[src/rtl/pattern_gen.sv]
// Replays AXI-stream pattern samples on dout at clk/(ckdiv+1), flagging underrun and completion.
// Optional feature macro: PATGEN_IDLE_LEVEL_EN (drives dout to idle_level outside replay).
module pattern_gen #(
    parameter int size    = 32,
    parameter int max_div = 32,
    parameter int saddr_w = 24
) (
    input  logic                       clk,
    input  logic                       reset,
    input  logic [size-1:0]            slave_tdata,
    input  logic                       slave_tvalid,
    input  logic                       slave_tlast,
    output logic                       slave_tready,
    input  logic [$clog2(max_div)-1:0] ckdiv,
    input  logic                       start,
    input  logic                       abort,
`ifdef PATGEN_IDLE_LEVEL_EN
    input  logic [size-1:0]            idle_level,
`endif
    output logic [size-1:0]            dout,
    output logic                       busy,
    output logic                       done,
    output logic                       underrun,
    output logic [saddr_w-1:0]         sample_count
);

    localparam int CKW = $clog2(max_div);

    typedef enum logic [1:0] {IDLE, RUN, DONE} state_t;

    state_t             state_q, state_d;
    logic [size-1:0]    dout_q, dout_d;
    logic [CKW-1:0]     cnt_q, cnt_d;
    logic [CKW-1:0]     div_q, div_d;
    logic [saddr_w-1:0] count_q, count_d;
    logic               underrun_q, underrun_d;
    logic               last_seen_q, last_seen_d;
    logic               xfer;

    // A sample slot opens when the period counter has expired; abort closes it at once.
    assign slave_tready = (state_q == RUN) && (cnt_q == '0) && !last_seen_q && !abort;
    assign xfer         = slave_tvalid && slave_tready;

    always_comb begin
        state_d     = state_q;
        dout_d      = dout_q;
        cnt_d       = cnt_q;
        div_d       = div_q;
        count_d     = count_q;
        underrun_d  = underrun_q;
        last_seen_d = last_seen_q;

        if (abort) begin
            state_d = IDLE;
        end else begin
            case (state_q)
                IDLE: begin
                    if (start) begin
                        state_d     = RUN;
                        div_d       = ckdiv;
                        cnt_d       = '0;
                        underrun_d  = 1'b0;
                        count_d     = '0;
                        last_seen_d = 1'b0;
                    end
                end
                RUN: begin
                    if (xfer) begin
                        dout_d      = slave_tdata;
                        cnt_d       = div_q;
                        last_seen_d = slave_tlast;
                        if (!(&count_q)) begin
                            count_d = count_q + 1'b1;
                        end
                    end else if (cnt_q != '0) begin
                        cnt_d = cnt_q - 1'b1;
                    end else if (last_seen_q) begin
                        state_d = DONE;
`ifdef PATGEN_IDLE_LEVEL_EN
                        dout_d  = idle_level;
`endif
                    end else if (!slave_tvalid) begin
                        underrun_d = 1'b1;
                    end
                end
                DONE: begin
                    state_d = IDLE;
                end
                default: begin
                    state_d = IDLE;
                end
            endcase
        end

`ifdef PATGEN_IDLE_LEVEL_EN
        // Outside replay the line rests at idle_level until the next run's first transfer.
        if (state_q == IDLE || state_q == DONE) begin
            dout_d = idle_level;
        end
`endif
    end

    always_ff @(posedge clk or negedge reset) begin
        if (!reset) begin
            state_q     <= IDLE;
            dout_q      <= '0;
            cnt_q       <= '0;
            div_q       <= '0;
            count_q     <= '0;
            underrun_q  <= 1'b0;
            last_seen_q <= 1'b0;
        end else begin
            state_q     <= state_d;
            dout_q      <= dout_d;
            cnt_q       <= cnt_d;
            div_q       <= div_d;
            count_q     <= count_d;
            underrun_q  <= underrun_d;
            last_seen_q <= last_seen_d;
        end
    end

    assign dout         = dout_q;
    assign busy         = (state_q == RUN);
    assign done         = (state_q == DONE);
    assign underrun     = underrun_q;
    assign sample_count = count_q;

endmodule
[config.mk]
export PLATFORM = asap7
export DESIGN_NAME = pattern_gen
export DESIGN_NICKNAME = d
export VERILOG_FILES = /design/src/rtl/pattern_gen.sv
export SDC_FILE = /design/constraint.sdc
export NUM_CORES = 1
export LEC_CHECK = 0
export BUFFER_PORTS_ARGS = -buffer_cell BUFx2_ASAP7_75t_R
export CAP_MARGIN = 15
export CORE_ASPECT_RATIO = 0.9
export CORE_MARGIN = 1.2
export CORE_UTILIZATION = 56
export CORNER = TC
export CTS_BUF_LIST = BUFx2_ASAP7_75t_R
export CTS_CLUSTER_DIAMETER = 50
export DETAILED_ROUTE_END_ITERATION = 8
export GPL_ROUTABILITY_DRIVEN = 0
export PLACE_DENSITY_LB_ADDON = 0.12
export SYNTH_ARGS = -nofsm -noshare
export SYNTH_HDL_FRONTEND = slang
export SYNTH_SLANG_ARGS = --single-unit
[constraint.sdc]
# times in ps, capacitances in fF
create_clock -name clk -period 360 [get_ports clk]
set_input_delay 18 -clock clk [delete_from_list [all_inputs] [get_ports clk]]
set_output_delay 18 -clock clk [all_outputs]
set_load 3 [all_outputs]
# Word level (Yosys, flattened, before mapping)

Cells that the tools add are included.

Output and inout port bits: 60
Register bits: 70
Input port bits: 43
Logic and storage cells: 64

Reduce and logical (&&, ||, !) cells: 18
Bitwise gates (word level): 1
Equal/unequal tests: 14
Muxes and demuxes: 22
Add/subtract/negate cells: 2

Operators with widths:

| cell                  | number |
|---|---|
| $mux 24               | 3 |
| $pmux 24 s2           | 1 |
| $add 24x1->24 const B | 1 |
| $reduce_and 24->1     | 1 |
| $mux 5                | 3 |
| $ne 2x2->1 const B    | 6 |
| $reduce_and 4->1      | 3 |
| $mux 2                | 5 |
| $pmux 5 s2            | 1 |
| $ne 3x3->1 const B    | 3 |
| $reduce_and 7->1      | 1 |
| $mux 1                | 6 |
| $reduce_and 3->1      | 2 |
| $logic_not 5->1       | 1 |
| $reduce_and 5->1      | 1 |
| $reduce_bool 5->1     | 1 |
| $sub 5x1->5 const B   | 1 |
| $logic_and 1x1->1     | 4 |
| $pmux 1 s2            | 2 |
| $pmux 2 s2            | 1 |
| $ne 3x1->1 const B    | 1 |
| $ne 3x2->1 const B    | 1 |
| $eq 2x1->1 const B    | 1 |
| $eq 2x2->1 const B    | 1 |
| other kinds (5)       | 6 |

# Depth between registers and ports, before layout

Gate-level depths: netlist of run 1.

Depth after elaboration: 8
Mapped depth: 7
Gate-level depth less buffers: 6

# Least setup slack after synthesis of run 1

Ideal clock, no wire load.

Kind: reg-to-reg
From: register count_q[7], in the netlist sample_count[7]
To: register count_q[12], in the netlist sample_count[12]
Arrival: 289.8 ps
Stages on the path, launching flop included: 7
Library setup time: 27.7 ps
Required time: 332.3 ps
Path slack: 42.5 ps
Clock period less this slack: 317.5 ps
Path buffers: 1
Cells stage by stage: DFFASRHQNx1 OR4x1 OR4x1 OR3x1 BUFx6f OA211x2 OAI22x1

Word-level cells in the longest chain between the ends: 4
Elaborated cells between the ends (all ways): 7
Classes of those cells: add/sub (1); eq/ne (1); mux (3); reduce/logical (2)

RTL lines:

| element                | line | RTL |
|---|---|---|
| start, declared        | 35   | `logic [saddr_w-1:0] count_q, count_d;` |
| start signal, assigned | 117  | `count_q <= count_d;` |
| $add 24x1->24          | 73   | `count_d = count_q + 1'b1;` |
| $mux 24                | 72   | `if (!(&count_q)) begin` |
| $mux 24                | 68   | `if (xfer) begin` |
| $pmux 24 s2            | 56   | `case (state_q)` |

Parallel ways exist; a longest one is shown, timed or not. The select of a mux whose other input is x is not followed.
A chain may end at the register's enable or synchronous reset.

# Worst setup path in the final report of run 1

From: register cnt_q[1]
To: output slave_tready

Word-level cells in the longest chain between the ends: 4

RTL lines:

| element                         | line | RTL |
|---|---|---|
| start, declared                 | 33   | `logic [CKW-1:0] cnt_q, cnt_d;` |
| start signal, assigned          | 115  | `cnt_q <= cnt_d;` |
| $logic_not 5->1                 | 41   | `assign slave_tready = (state_q == RUN) && (cnt_q == '0) && !last_seen_q && !abort;` |
| $logic_and 1x1->1 (3 in series) | 41   |  |
| end, declared                   | 13   | `output logic slave_tready,` |

Every way passes these cells.

==> summary.md, run 1 <==
The run finished with clean final reports. The final clock period utilization by the worst path came out at 0.971. Counting along the longest clock path gives a buffer depth of 2. Area taken by flip-flops and latches: 26.5 um^2. Clock-pin slew was measured on the worst setup and hold paths at 38 ps.

The final-stage net count is 692, and the pin count of the biggest net entering global routing is 71. The number of antenna diodes in the final layout is 0. Once detail routing completed, the nets flagged for antenna violations numbered 0.

In the routed layout, each cell is associated on average with a via count of 6.39. After the first detailed-routing iteration, the DRC count stood at 202. The final count of pins violating max slew came out at 0. Total CTS buffers: 9. For the pin with the worst max-slew slack, the measured transition is 116 ps. The cell chosen for the clock root is BUFx2. The normalized max-slew margin is 0.638, and the H-tree depth is 3. Measured along the x axis, the die boundary spans 12.7 um.

Across the run, the number of max-cap violations was 0. In this run the vertical extent of the chip is 11.7 um. Maximum frequency from static timing analysis: 2.86 GHz. TritonCTS built the clock tree.

The cell type with the largest total area after synthesis is DFFASRHQNx1. By count the netlist is led by INVx1 (75), DFFASRHQNx1 (70), AO21x1 (42). The unique cell type count in the Yosys netlist came out at 32. Relative to the synthesized area, the layout overhead comes to 36.8%. The type of the setup path with the least slack is reg2out.

For the final routed database, the setup TNS stands at 0 ps. The run gives 0.104 as the overall routing resource usage. Dividing the detail-routed wire length by the instance count gives 1.77 um. Counting cells, the worst reg-to-reg path comes to 5. The detailed-route via count was 4601; the Yosys warning count was 1. Post-synthesis sequential area ratio: 0.495.

Ranked by total cell area, the synthesized netlist is headed by DFFASRHQNx1 (50%), AO21x1 (6.9%), AND3x1 (6.4%). For the area of combinational cells with multiple inputs, the log shows 21.8 um^2. The global-route wire length before repair is 2040 um. The number of global-route vias before repair came out at 4438.

In this run the worst hold path is classified as in2async. The total of buffers placed on input and output ports is 102. The tools report the critical path launch point type as a register.

The sort of element at the end of the critical path was an output port. The share of the core filled with cells is 0.802. The run gives 839 um as the final HPWL from detailed placement.

The logs give 52.7 nW for the leakage power of the design and 4.49 mV for the worst-case vdd ir drop. The number of hold-slack violations in the final timing report was 0. For the worst setup path, the data required time is 342 ps. The floorplan step defined a core boundary enclosing 91.4 um^2.

STA puts the critical path data arrival time at 332 ps. Setup repair after global routing left no endpoint under its margin. The first detailed-routing pass ran for 4 iterations.

For the final database, setup skew stands at 6.02 ps. The prevailing post-synth register cell is DFFASRHQNx1. Post-synthesis register bit count: 70. INVx1 is the most common cell in the netlist. The fraction of synthesized cell area taken by the top area cell type came out at 0.495.

Dividing total power by cell area gives a power density of 12000 nW/um^2. In this run the core area contains 33 standard-cell rows. In the synthesized netlist, the number of instances is 386. The tools report the number of setup violations in the final report as 0. Total wire length: 1280 um. The tools report the number of I/O pins as 103. After detailed routing, the number of remaining DRC violations is 0.

The die covers 148 um^2. The mean instance size in the synthesized netlist was 0.139 um^2; the total number of clock tree sinks was 70. The fraction of synthesis flops using an asynchronous set or reset pin is 1.00. The post-CTS setup repair buffer count was 0; the sum of overflow across all layers after global routing was 0. Along the worst path, the maximum fanout reaches 33.

The routed design could run at a clock period as short as 350 ps. The logs give 64 ps for the clock insertion delay at the later pin of the skew report and 436 for the layout filler cell count. The logs give 53.6 um^2 for the mapped cell area and 0.586 for the starting utilization of the core area. The layout cell share with drive strength beyond 1 was 0.384.
==> metal layers <==
metal | vias to the layer above | GRT usage | wire [um]
M5 | 0 | 0.0365 | 69
M4 | 70 | 0.0319 | 136
M3 | 331 | 0.220 | 654
M6 | 0 | 0 | 0
M7 | - | 0 | 0
M1 | 1765 | - | -
M2 | 2435 | 0.219 | 415
==> state kept, by name (all words and copies together), names as in the netlist <==
signal and cells:
state_q 2, underrun 1, div_q 5, last_seen_q 1
dout 32, sample_count 24, cnt_q 5
==> worst max-delay path, stage by stage, from the launching register on <==
cell	delay, ps
DFFASRHQNx1	75
AND4x2	52
AND5x2	48
BUFx3	49
BUFx2	39
==> worst paths after layout <==
kind,from,to,slack (ps)
max,cnt_q[1],slave_tready,10
min,reset,div_q[2],4
max reg2reg,sample_count[22],sample_count[12],23
min reg2reg,underrun,underrun,57
max in group asynchronous,reset,sample_count[1],314
min in group clk,slave_tdata[27],dout[27],13
==> layout by cell type (no fill, tap or decap), types with 2 or more instances in the layout <==
master       netlist  final
TIEHIx1            1     70
AND4x1             2      2
AO32x1             4      4
AO21x1            42     42
AND2x2             5      5
INVx5              0      2
NOR2x1             9      9
OA211x2            8      8
OAI22x1            9      9
DFFASRHQNx1       70     70
OA21x2             3      3
AND4x2             2      2
AOI22x1            8      8
OR4x1             15     15
INVx3              0      2
OR5x1              2      2
AO22x1             2      2
NAND2x1           13     13
BUFx2             16    198
OR2x2              6      6
BUFx3              7     17
INVx2              0      2
AOI21x1            7      7
OAI21x1            8      8
OR3x1             25     24
AND3x1            39     39
INVx1             75     75
BUFx6f             1      2
==> where the power goes <==
part | leakage (nW) | internal (mW) | switching, mW | total [mW]
sequential | 10.9 | 0.283 | 0.0341 | 0.318
combinational | 40.6 | 0.190 | 0.253 | 0.444
clock | 1.19 | 0.0350 | 0.0854 | 0.120
total | 52.7 | 0.509 | 0.373 | 0.882
==> through the flow <==
| step | cell area, um^2 | std cells | power (mW) | hold WS [ps] | worst slack [ps] |
|---|---|---|---|---|---|
| finish | 73.3 | 720 | 0.882 | 4.37 | 10.5 |
| detailed placement | 65.8 | 618 | 0.739 | 42.7 | 21.0 |
| floorplan | 56.6 | 455 | 0.628 | -3.16 | 42.5 |
| global route | 73.3 | 720 | 0.913 | 3.53 | 0.150 |
| CTS | 73.3 | 720 | 0.879 | 6.06 | 10.0 |
| global placement | 65.8 | 618 | 0.734 | 42.6 | 27.3 |
==> layout make-up <==
| class | instances | area share |
|---|---|---|
| Tie cell | 70 | 0.0418 |
| Sequential cell | 70 | 0.362 |
| Clock inverter | 6 | 0.00636 |
| Inverter | 75 | 0.0447 |
| Multi-Input combinational cell | 216 | 0.298 |
| Clock buffer | 10 | 0.00994 |
| Timing Repair Buffer | 207 | 0.211 |
| Tap cell | 66 | 0.0263 |
==> what timing repair did <==
action,CTS,global route
gates resized for setup,0,1
hold endpoints to repair,109,0
hold buffers,86,0
setup endpoints to repair,0,1
==> logic make-up after synthesis <==
group	Yosys count	share of synthesized area
and+or+nand+nor	122	0.213
buffers and inverters	99	0.0971
AOI/OAI and AO/OA	94	0.194
DFF	70	0.495
other	1	0.000816
(Power assumes the default switching activity.)
==> run 2: changes to the inputs <==
--- a/config.mk
+++ b/config.mk
@@ -9,9 +9,8 @@
 export CAP_MARGIN = 15
 export CORE_ASPECT_RATIO = 0.9
 export CORE_MARGIN = 1.2
-export CORE_UTILIZATION = 56
+export CORE_UTILIZATION = 49
 export CORNER = TC
-export CTS_BUF_LIST = BUFx2_ASAP7_75t_R
 export CTS_CLUSTER_DIAMETER = 50
 export DETAILED_ROUTE_END_ITERATION = 8
 export GPL_ROUTABILITY_DRIVEN = 0
==> constraint.sdc (replaced) <==
# times in ps, capacitances in fF
create_clock -name clk -period 320 [get_ports clk]
set_input_delay 16 -clock clk [delete_from_list [all_inputs] [get_ports clk]]
set_output_delay 16 -clock clk [all_outputs]
set_load 3 [all_outputs]
==> summary.md, run 2 (synthesized netlist as in run 1, its figures left out) <==
The run finished with clean final reports. The number of global-route vias before repair was 4409 (-0.65%). Die span in y: 12.3 um (+5.5%).

The overall routing resource usage is 0.0959 (-0.00787), and the normalized max-slew margin is 0.554 (-0.0840). The final HPWL from detailed placement was 916 um (+9.1%); the area added between synthesis and finish was 40.9%. After layout, the minimum clock period comes to 315 ps. The run gives 0.166 (+0.029) as the clock share of power.

The run gives 6.61 mV (+47%) as the worst-case vdd ir drop. The run gives 2.75 ps (-1.62 ps) as the worst hold margin. The endpoint required time on the critical path is 363 ps (+21 ps), and the M2 layer wirelength in the final routing is 472 um (+14%). In the layout the commonest cells are BUFx2 (179), INVx1 (74), DFFASRHQNx1 (70), TIEHIx1 (70), AO21x1 (42). The sequential share of power is 0.346 (-0.014), and the number of hold-slack violations in the final timing report is 0 (unchanged). The starting utilization of the core area came out at 0.503 (-0.0833). The logs give 2 (unchanged) for the number of buffers on the longest clock path and 0 (unchanged) for the number of diodes added for antenna fixing.

The type of the setup path with the least slack is reg2reg. The area taken by flip-flops and latches is 26.5 um^2 (unchanged). The area enclosed by the die boundary was 165 um^2 (+11%). The worst setup path is launched from a register. The length of the first detailed-routing pass in iterations is 2 (-2), and the global-route wire length before repair is 2080 um (+2.0%). The run gives 0.489 (-0.014) as the proportion of power drawn by combinational gates. Commonest non-fill, non-tap cell in the layout: BUFx2. For the iteration-0 DRC count of the detailed router, the log shows 83 (-59%). Walking the worst path, the cells encountered are OR4x1 -> OR4x1 -> BUFx3 -> OR4x1 -> OR3x1 -> AOI21x1. Clock tree synthesis selected as its root buffer the cell BUFx4.

Pin count of the biggest net entering global routing: 41 (-42%). For the detailed-route via count, the log shows 4804 (+4.4%). The tools report the H-tree depth as 3 (unchanged). The worst stage delay on the critical path was 65 ps (-10 ps). The tools report the number of I/O pins as 103 (unchanged).

The net switching fraction of the power was 0.406 (-0.0164). The number of max-capacitance violations reported was 0 (unchanged); the total buffers and inverters traversed by the critical path was 1 (-1). The maximum fanout count along the critical path came out at 12 (-64%). The tools report the sort of element at the end of the critical path as a register. The worst min-delay path class is in2async. The final count of pins violating max slew was 0 (unchanged). The total number of clock tree sinks was 70 (unchanged).

The kind of cell with the highest combined delay along the critical path is simple AND/OR/NAND/NOR gates. The amount of wire on M4 after detailed routing was 146 um (+7.4%). The post-detailed-route via-to-cell ratio came out at 6.49 (+1.6%). The final clock period utilization by the worst path is 0.983.

The sum of overflow across all layers after global routing is 0 (unchanged), and the final total negative setup slack is 0 ps (unchanged). The logs give 9 (unchanged) for the total CTS buffers and 647 (+4.7%) for the cell count after placement. The clock edge transition at the registers on the reported setup and hold paths was 24 ps (-14 ps); the leakage power of the design was 57.7 nW (+9.5%).

The layout cell share with drive strength beyond 1 is 0.400 (+0.0159). The cell-internal power came out at 610 uW (+20%). Cell type of the slowest stage on the worst timing path: DFFASRHQNx1. Final-stage net count: 706 (+2.0%). The flip-flop count of the largest register after layout came out at 32 (unchanged).

The most numerous cell type found on the critical path is OR4x1. For the final total power, the log shows 1.03 mW (+17%). The pin slew with the least headroom to its limit works out to 143 ps (+26.9 ps). The post-route antenna net violation count was 0 (unchanged); the number of rows in the core area was 36 (+9.1%). The total wire length is 1320 um (+3.1%), and the layout filler cell count is 562 (+29%). The average routed wire per standard cell was 1.78 um (+0.35%); the count of placed standard cells in the final layout, fillers left out was 740 (+2.8%). Chip width: 13.4 um (+5.6%). The tools report the number of setup violations in the final report as 0 (unchanged).

The length of routed M3 wiring was 617 um (-5.7%). The net load switching power was 417 uW (+12%); the area inside the core boundary was 107 um^2 (+17%). The final worst clock skew was 4.42 ps (-1.60 ps). TritonCTS built the clock tree.

The cell area power density was 13600 nW/um^2 (+13%); the area of combinational cells with multiple inputs was 22.0 um^2 (+0.60%). For this run, the top clock speed supported by timing is 3.18 GHz. The total of buffers placed on input and output ports is 102 (unchanged). The logs give 63 ps (about the same) for the clock insertion delay at the later pin of the skew report and 0 (unchanged) for the count of unresolved DRC violations after routing.

Data arrival time of the critical path: 357 ps (+26 ps).
==> run 2: cell types whose count changed in the layout (fill, tap and decap cells not counted), sizes merged <==
| cell | previous run | this run |
|---|---|---|
| INV | 81 | 79 |
| BUF | 217 | 233 |
==> run 2: repair_timing <==
item	4_1_cts	5_1_grt
hold buffers	69	6
pin swaps	1	1
setup buffers	1	1
gates resized for setup	1	2
setup endpoints to repair	2	6
hold endpoints to repair	69	6
gates cloned	0	0
==> run 2: power by group through the flow <==
stage	logic (mW)	clock network, mW	registers, mW
final	0.502	0.170	0.355
after global routing	0.525	0.180	0.359
after CTS	0.500	0.173	0.355
after detailed placement	0.483	0	0.361
after global placement	0.479	0	0.361
after floorplan	0.344	0	0.362
==> run 2: cell type report <==
type,count,area share
inverters,75,0.0436
tie cells,70,0.0406
flip-flops and latches,70,0.351
repair buffers,221,0.224
clock inverters,4,0.00502
well taps,72,0.0278
clock buffers,12,0.0164
multi-input cells,216,0.291
==> run 2: worst reg2reg max path, stage by stage (launching register included) <==
cell and delay, ps:
DFFASRHQNx1 65, OR4x1 50, OR4x1 44, BUFx3 33, OR4x1 53, OR3x1 36, AOI21x1 13
==> run 2: per-layer routing <==
metal,global-route usage,part of all wire
M7,0,0
M6,0,0
M5,0.0373,0.061
M4,0.0225,0.11
M3,0.183,0.47
M2,0.230,0.36
==> run 2: path summary, 6_finish.rpt <==
| check | from | endpoint | slack, ps | cells after the start |
|---|---|---|---|---|
| max in group asynchronous | reset | dout[26] | 256 | 4 |
| min | reset | cnt_q[0] | 3 | 4 |
| max | sample_count[8] | sample_count[23] | 5 | 6 |
| min reg2reg | underrun | underrun | 59 | 1 |
| min in group clk | slave_tdata[31] | dout[31] | 3 | 4 |
| max reg2reg | sample_count[8] | sample_count[23] | 5 | 6 |
==> run 2: through the flow <==
step                      utilization  worst slack (ps)  cell area [um^2]
after floorplan                     -              2.51              56.6
after global placement          0.639              13.6              68.1
after detailed placement        0.639              6.87              68.1
after CTS                       0.702              6.87              74.8
after global routing            0.709            -0.117              75.5
final                           0.709              5.48              75.5
==> run 3: changes to the inputs <==
--- a/config.mk
+++ b/config.mk
@@ -15,6 +15,7 @@
 export DETAILED_ROUTE_END_ITERATION = 8
 export GPL_ROUTABILITY_DRIVEN = 0
 export PLACE_DENSITY_LB_ADDON = 0.12
+export RECOVER_POWER = 25
 export SYNTH_ARGS = -nofsm -noshare
 export SYNTH_HDL_FRONTEND = slang
 export SYNTH_SLANG_ARGS = --single-unit
==> summary.md, run 3 (synthesized netlist as in run 1, its figures left out) <==
Area enclosed by the die boundary: 165 um^2 (unchanged). The number of diodes added for antenna fixing came out at 0 (unchanged). STA classifies the critical path endpoint as a register.

For the endpoint required time on the critical path, the log shows 363 ps (about the same). The library cell used most frequently in the layout, excluding fill and tap cells, is BUFx2. The sum of overflow across all layers after global routing is 0 (unchanged).

Leaving out fill and tap cells, the most frequent cells in the layout are BUFx2 (180), INVx1 (74), DFFASRHQNx1 (70), TIEHIx1 (70), AO21x1 (42). The number of setup violations in the final report is 0 (unchanged), and the starting utilization of the core area is 0.503 (unchanged). The final count of pins violating max slew is 0 (unchanged), and the clock insertion delay at the later pin of the skew report is 63 ps (about the same). TritonCTS built the clock tree. The tools report the cell count after placement as 647 (unchanged). Clock tree synthesis selected as its root buffer the cell BUFx4. The hold path endpoint is dout[31]. Worst min-delay path class: in2reg. For the H-tree depth, the log shows 3 (unchanged). The total number of clock tree sinks is 70 (unchanged), and the normalized max-slew margin is 0.450 (-0.104). The number of buffers on the longest clock path was 2 (unchanged); the chip width was 13.4 um (unchanged). The area inside the core boundary was 107 um^2 (unchanged); the maximum frequency from static timing analysis was 3.18 GHz (about the same). For the detailed-route via count, the log shows 4801 (-0.062%). For the number of rows in the core area, the log shows 36 (unchanged).

The area added between synthesis and finish works out to 40.7% (about the same). The clock edge transition at the registers on the reported setup and hold paths is 24 ps (about the same). The final worst clock skew is 4.42 ps (+0.000140 ps), and the pin count of the biggest net entering global routing is 41 (unchanged).

The post-detailed-route via-to-cell ratio came out at 6.49 (about the same). The worst hold path begins at slave_tdata[31]. For the number of I/O pins, the log shows 103 (unchanged). The total of buffers placed on input and output ports was 102 (unchanged); the worst-case vdd ir drop was 6.61 mV (about the same).

The length of the first detailed-routing pass in iterations came out at 2 (unchanged). The layout cell share with drive strength beyond 1 was 0.400 (unchanged); the number of global-route vias before repair was 4409 (unchanged). The post-route antenna net violation count is 0 (unchanged). The critical register-to-register path startpoint was sample_count[8]. The count of placed standard cells in the final layout, fillers left out was 740 (unchanged); the global-route wire length before repair was 2080 um (unchanged). The final-stage net count is 706 (unchanged), and the overall routing resource usage is 0.0959 (unchanged). The final clock period utilization by the worst path is 0.983 (about the same), and the total wire length is 1320 um (unchanged). The critical path launch point type was a register. The flip-flop count of the largest register after layout was 32 (unchanged). The logs give 57.5 nW (-0.24%) for the leakage power of the design and 0 (unchanged) for the number of hold-slack violations in the final timing report. The count of unresolved DRC violations after routing is 0 (unchanged), and the cell area power density is 13600 nW/um^2 (about the same). The run gives 88 (+6.0%) as the iteration-0 DRC count of the detailed router. The number of max-capacitance violations reported is 0 (unchanged). The tools report the total CTS buffers as 9 (unchanged). The maximum fanout count along the critical path is 12 (unchanged), and the average routed wire per standard cell is 1.78 um (unchanged).

The run gives 916 um (unchanged) as the final HPWL from detailed placement. The run gives 75.4 um^2 (about the same) as the post-route cell area. The run finished with clean final reports.

The slack of the worst reg-to-reg path is 5 ps (about the same), and the die span in y is 12.3 um (unchanged). Type of the setup path with the least slack: reg2reg. The post-placement cell area is 68.1 um^2 (unchanged), and the minimum clock period after layout is 315 ps (+0.000300 ps). The cell count of the worst reg-to-reg path was 6 (unchanged); the pin slew with the least headroom to its limit was 176 ps (+33.2 ps).

The number of cells on the worst hold path was 4; the data arrival time of the critical path was 357 ps (about the same). The endpoint of the most critical register-to-register path was sample_count[23]. The tools report the final total negative setup slack as 0 ps (unchanged).
[run 3: cell count changes in the layout (fill, tap and decap cells not counted)]
cell    previous run  this run
BUFx2            179       180
BUFx6f             3         2
[run 3: where the power goes]
group	internal [mW]	total, mW	switching (mW)
clock network	0.0739	0.170	0.0964
logic	0.215	0.502	0.286
registers	0.320	0.355	0.0348
[run 3: final cells by class]
cell class | instances | area [um^2]
Tie cell | 70 | 3.06
Clock inverter | 4 | 0.379
Multi-Input combinational cell | 216 | 22.0
Clock buffer | 12 | 1.24
Inverter | 75 | 3.30
Sequential cell | 70 | 26.5
Fill cell | 564 | 31.1
Timing Repair Buffer | 221 | 16.9
Tap cell | 72 | 2.10
[run 3: per-layer routing]
layer | vias to the layer above | routed length, um | GRT usage
M7 | - | 0 | 0
M6 | 0 | 0 | 0
M5 | 0 | 80 | 0.0373
M4 | 73 | 146 | 0.0225
M3 | 380 | 617 | 0.183
M2 | 2556 | 472 | 0.230
M1 | 1792 | - | -
[run 3: how the worst max path moves through the flow]
stage	slack, ps	startpoint	depth (start not counted)	endpoint
2_1_floorplan	3	sample_count[7]	6	sample_count[12]
3_3_place_gp	14	sample_count[9]	6	sample_count[23]
3_5_place_dp	7	sample_count[8]	6	sample_count[23]
4_1_cts	7	sample_count[8]	7	sample_count[12]
5_1_grt	-0.1	sample_count[8]	6	sample_count[23]
6_report	5	sample_count[8]	6	sample_count[23]
[run 3: per-stage QoR]
| stage | hold WS, ps | power (mW) | setup WS, ps | utilization |
|---|---|---|---|---|
| 3_3_place_gp | 40.7 | 0.840 | 13.6 | 0.639 |
| 4_1_cts | 0.571 | 1.03 | 6.87 | 0.702 |
| 3_5_place_dp | 40.8 | 0.844 | 6.87 | 0.639 |
| 5_1_grt | 0.559 | 1.06 | -0.117 | 0.708 |
| 2_1_floorplan | -5.16 | 0.706 | 2.51 | - |
| 6_report | 2.85 | 1.03 | 5.48 | 0.708 |
[run 3: worst max-delay path, stage by stage (launching register included)]
cell	delay, ps
DFFASRHQNx1	65
OR4x1	50
OR4x1	44
BUFx3	33
OR4x1	51
OR3x1	36
AOI21x1	13
[run 3: repair_timing]
| item | CTS | global route |
|---|---|---|
| pin swaps | 1 | 1 |
| resized for setup | 1 | 2 |
| gates cloned | 0 | 0 |
| endpoints found under the setup margin | 2 | 6 |
| endpoints found under the hold margin | 69 | 6 |
| setup buffers | 1 | 1 |
| hold buffers | 69 | 6 |
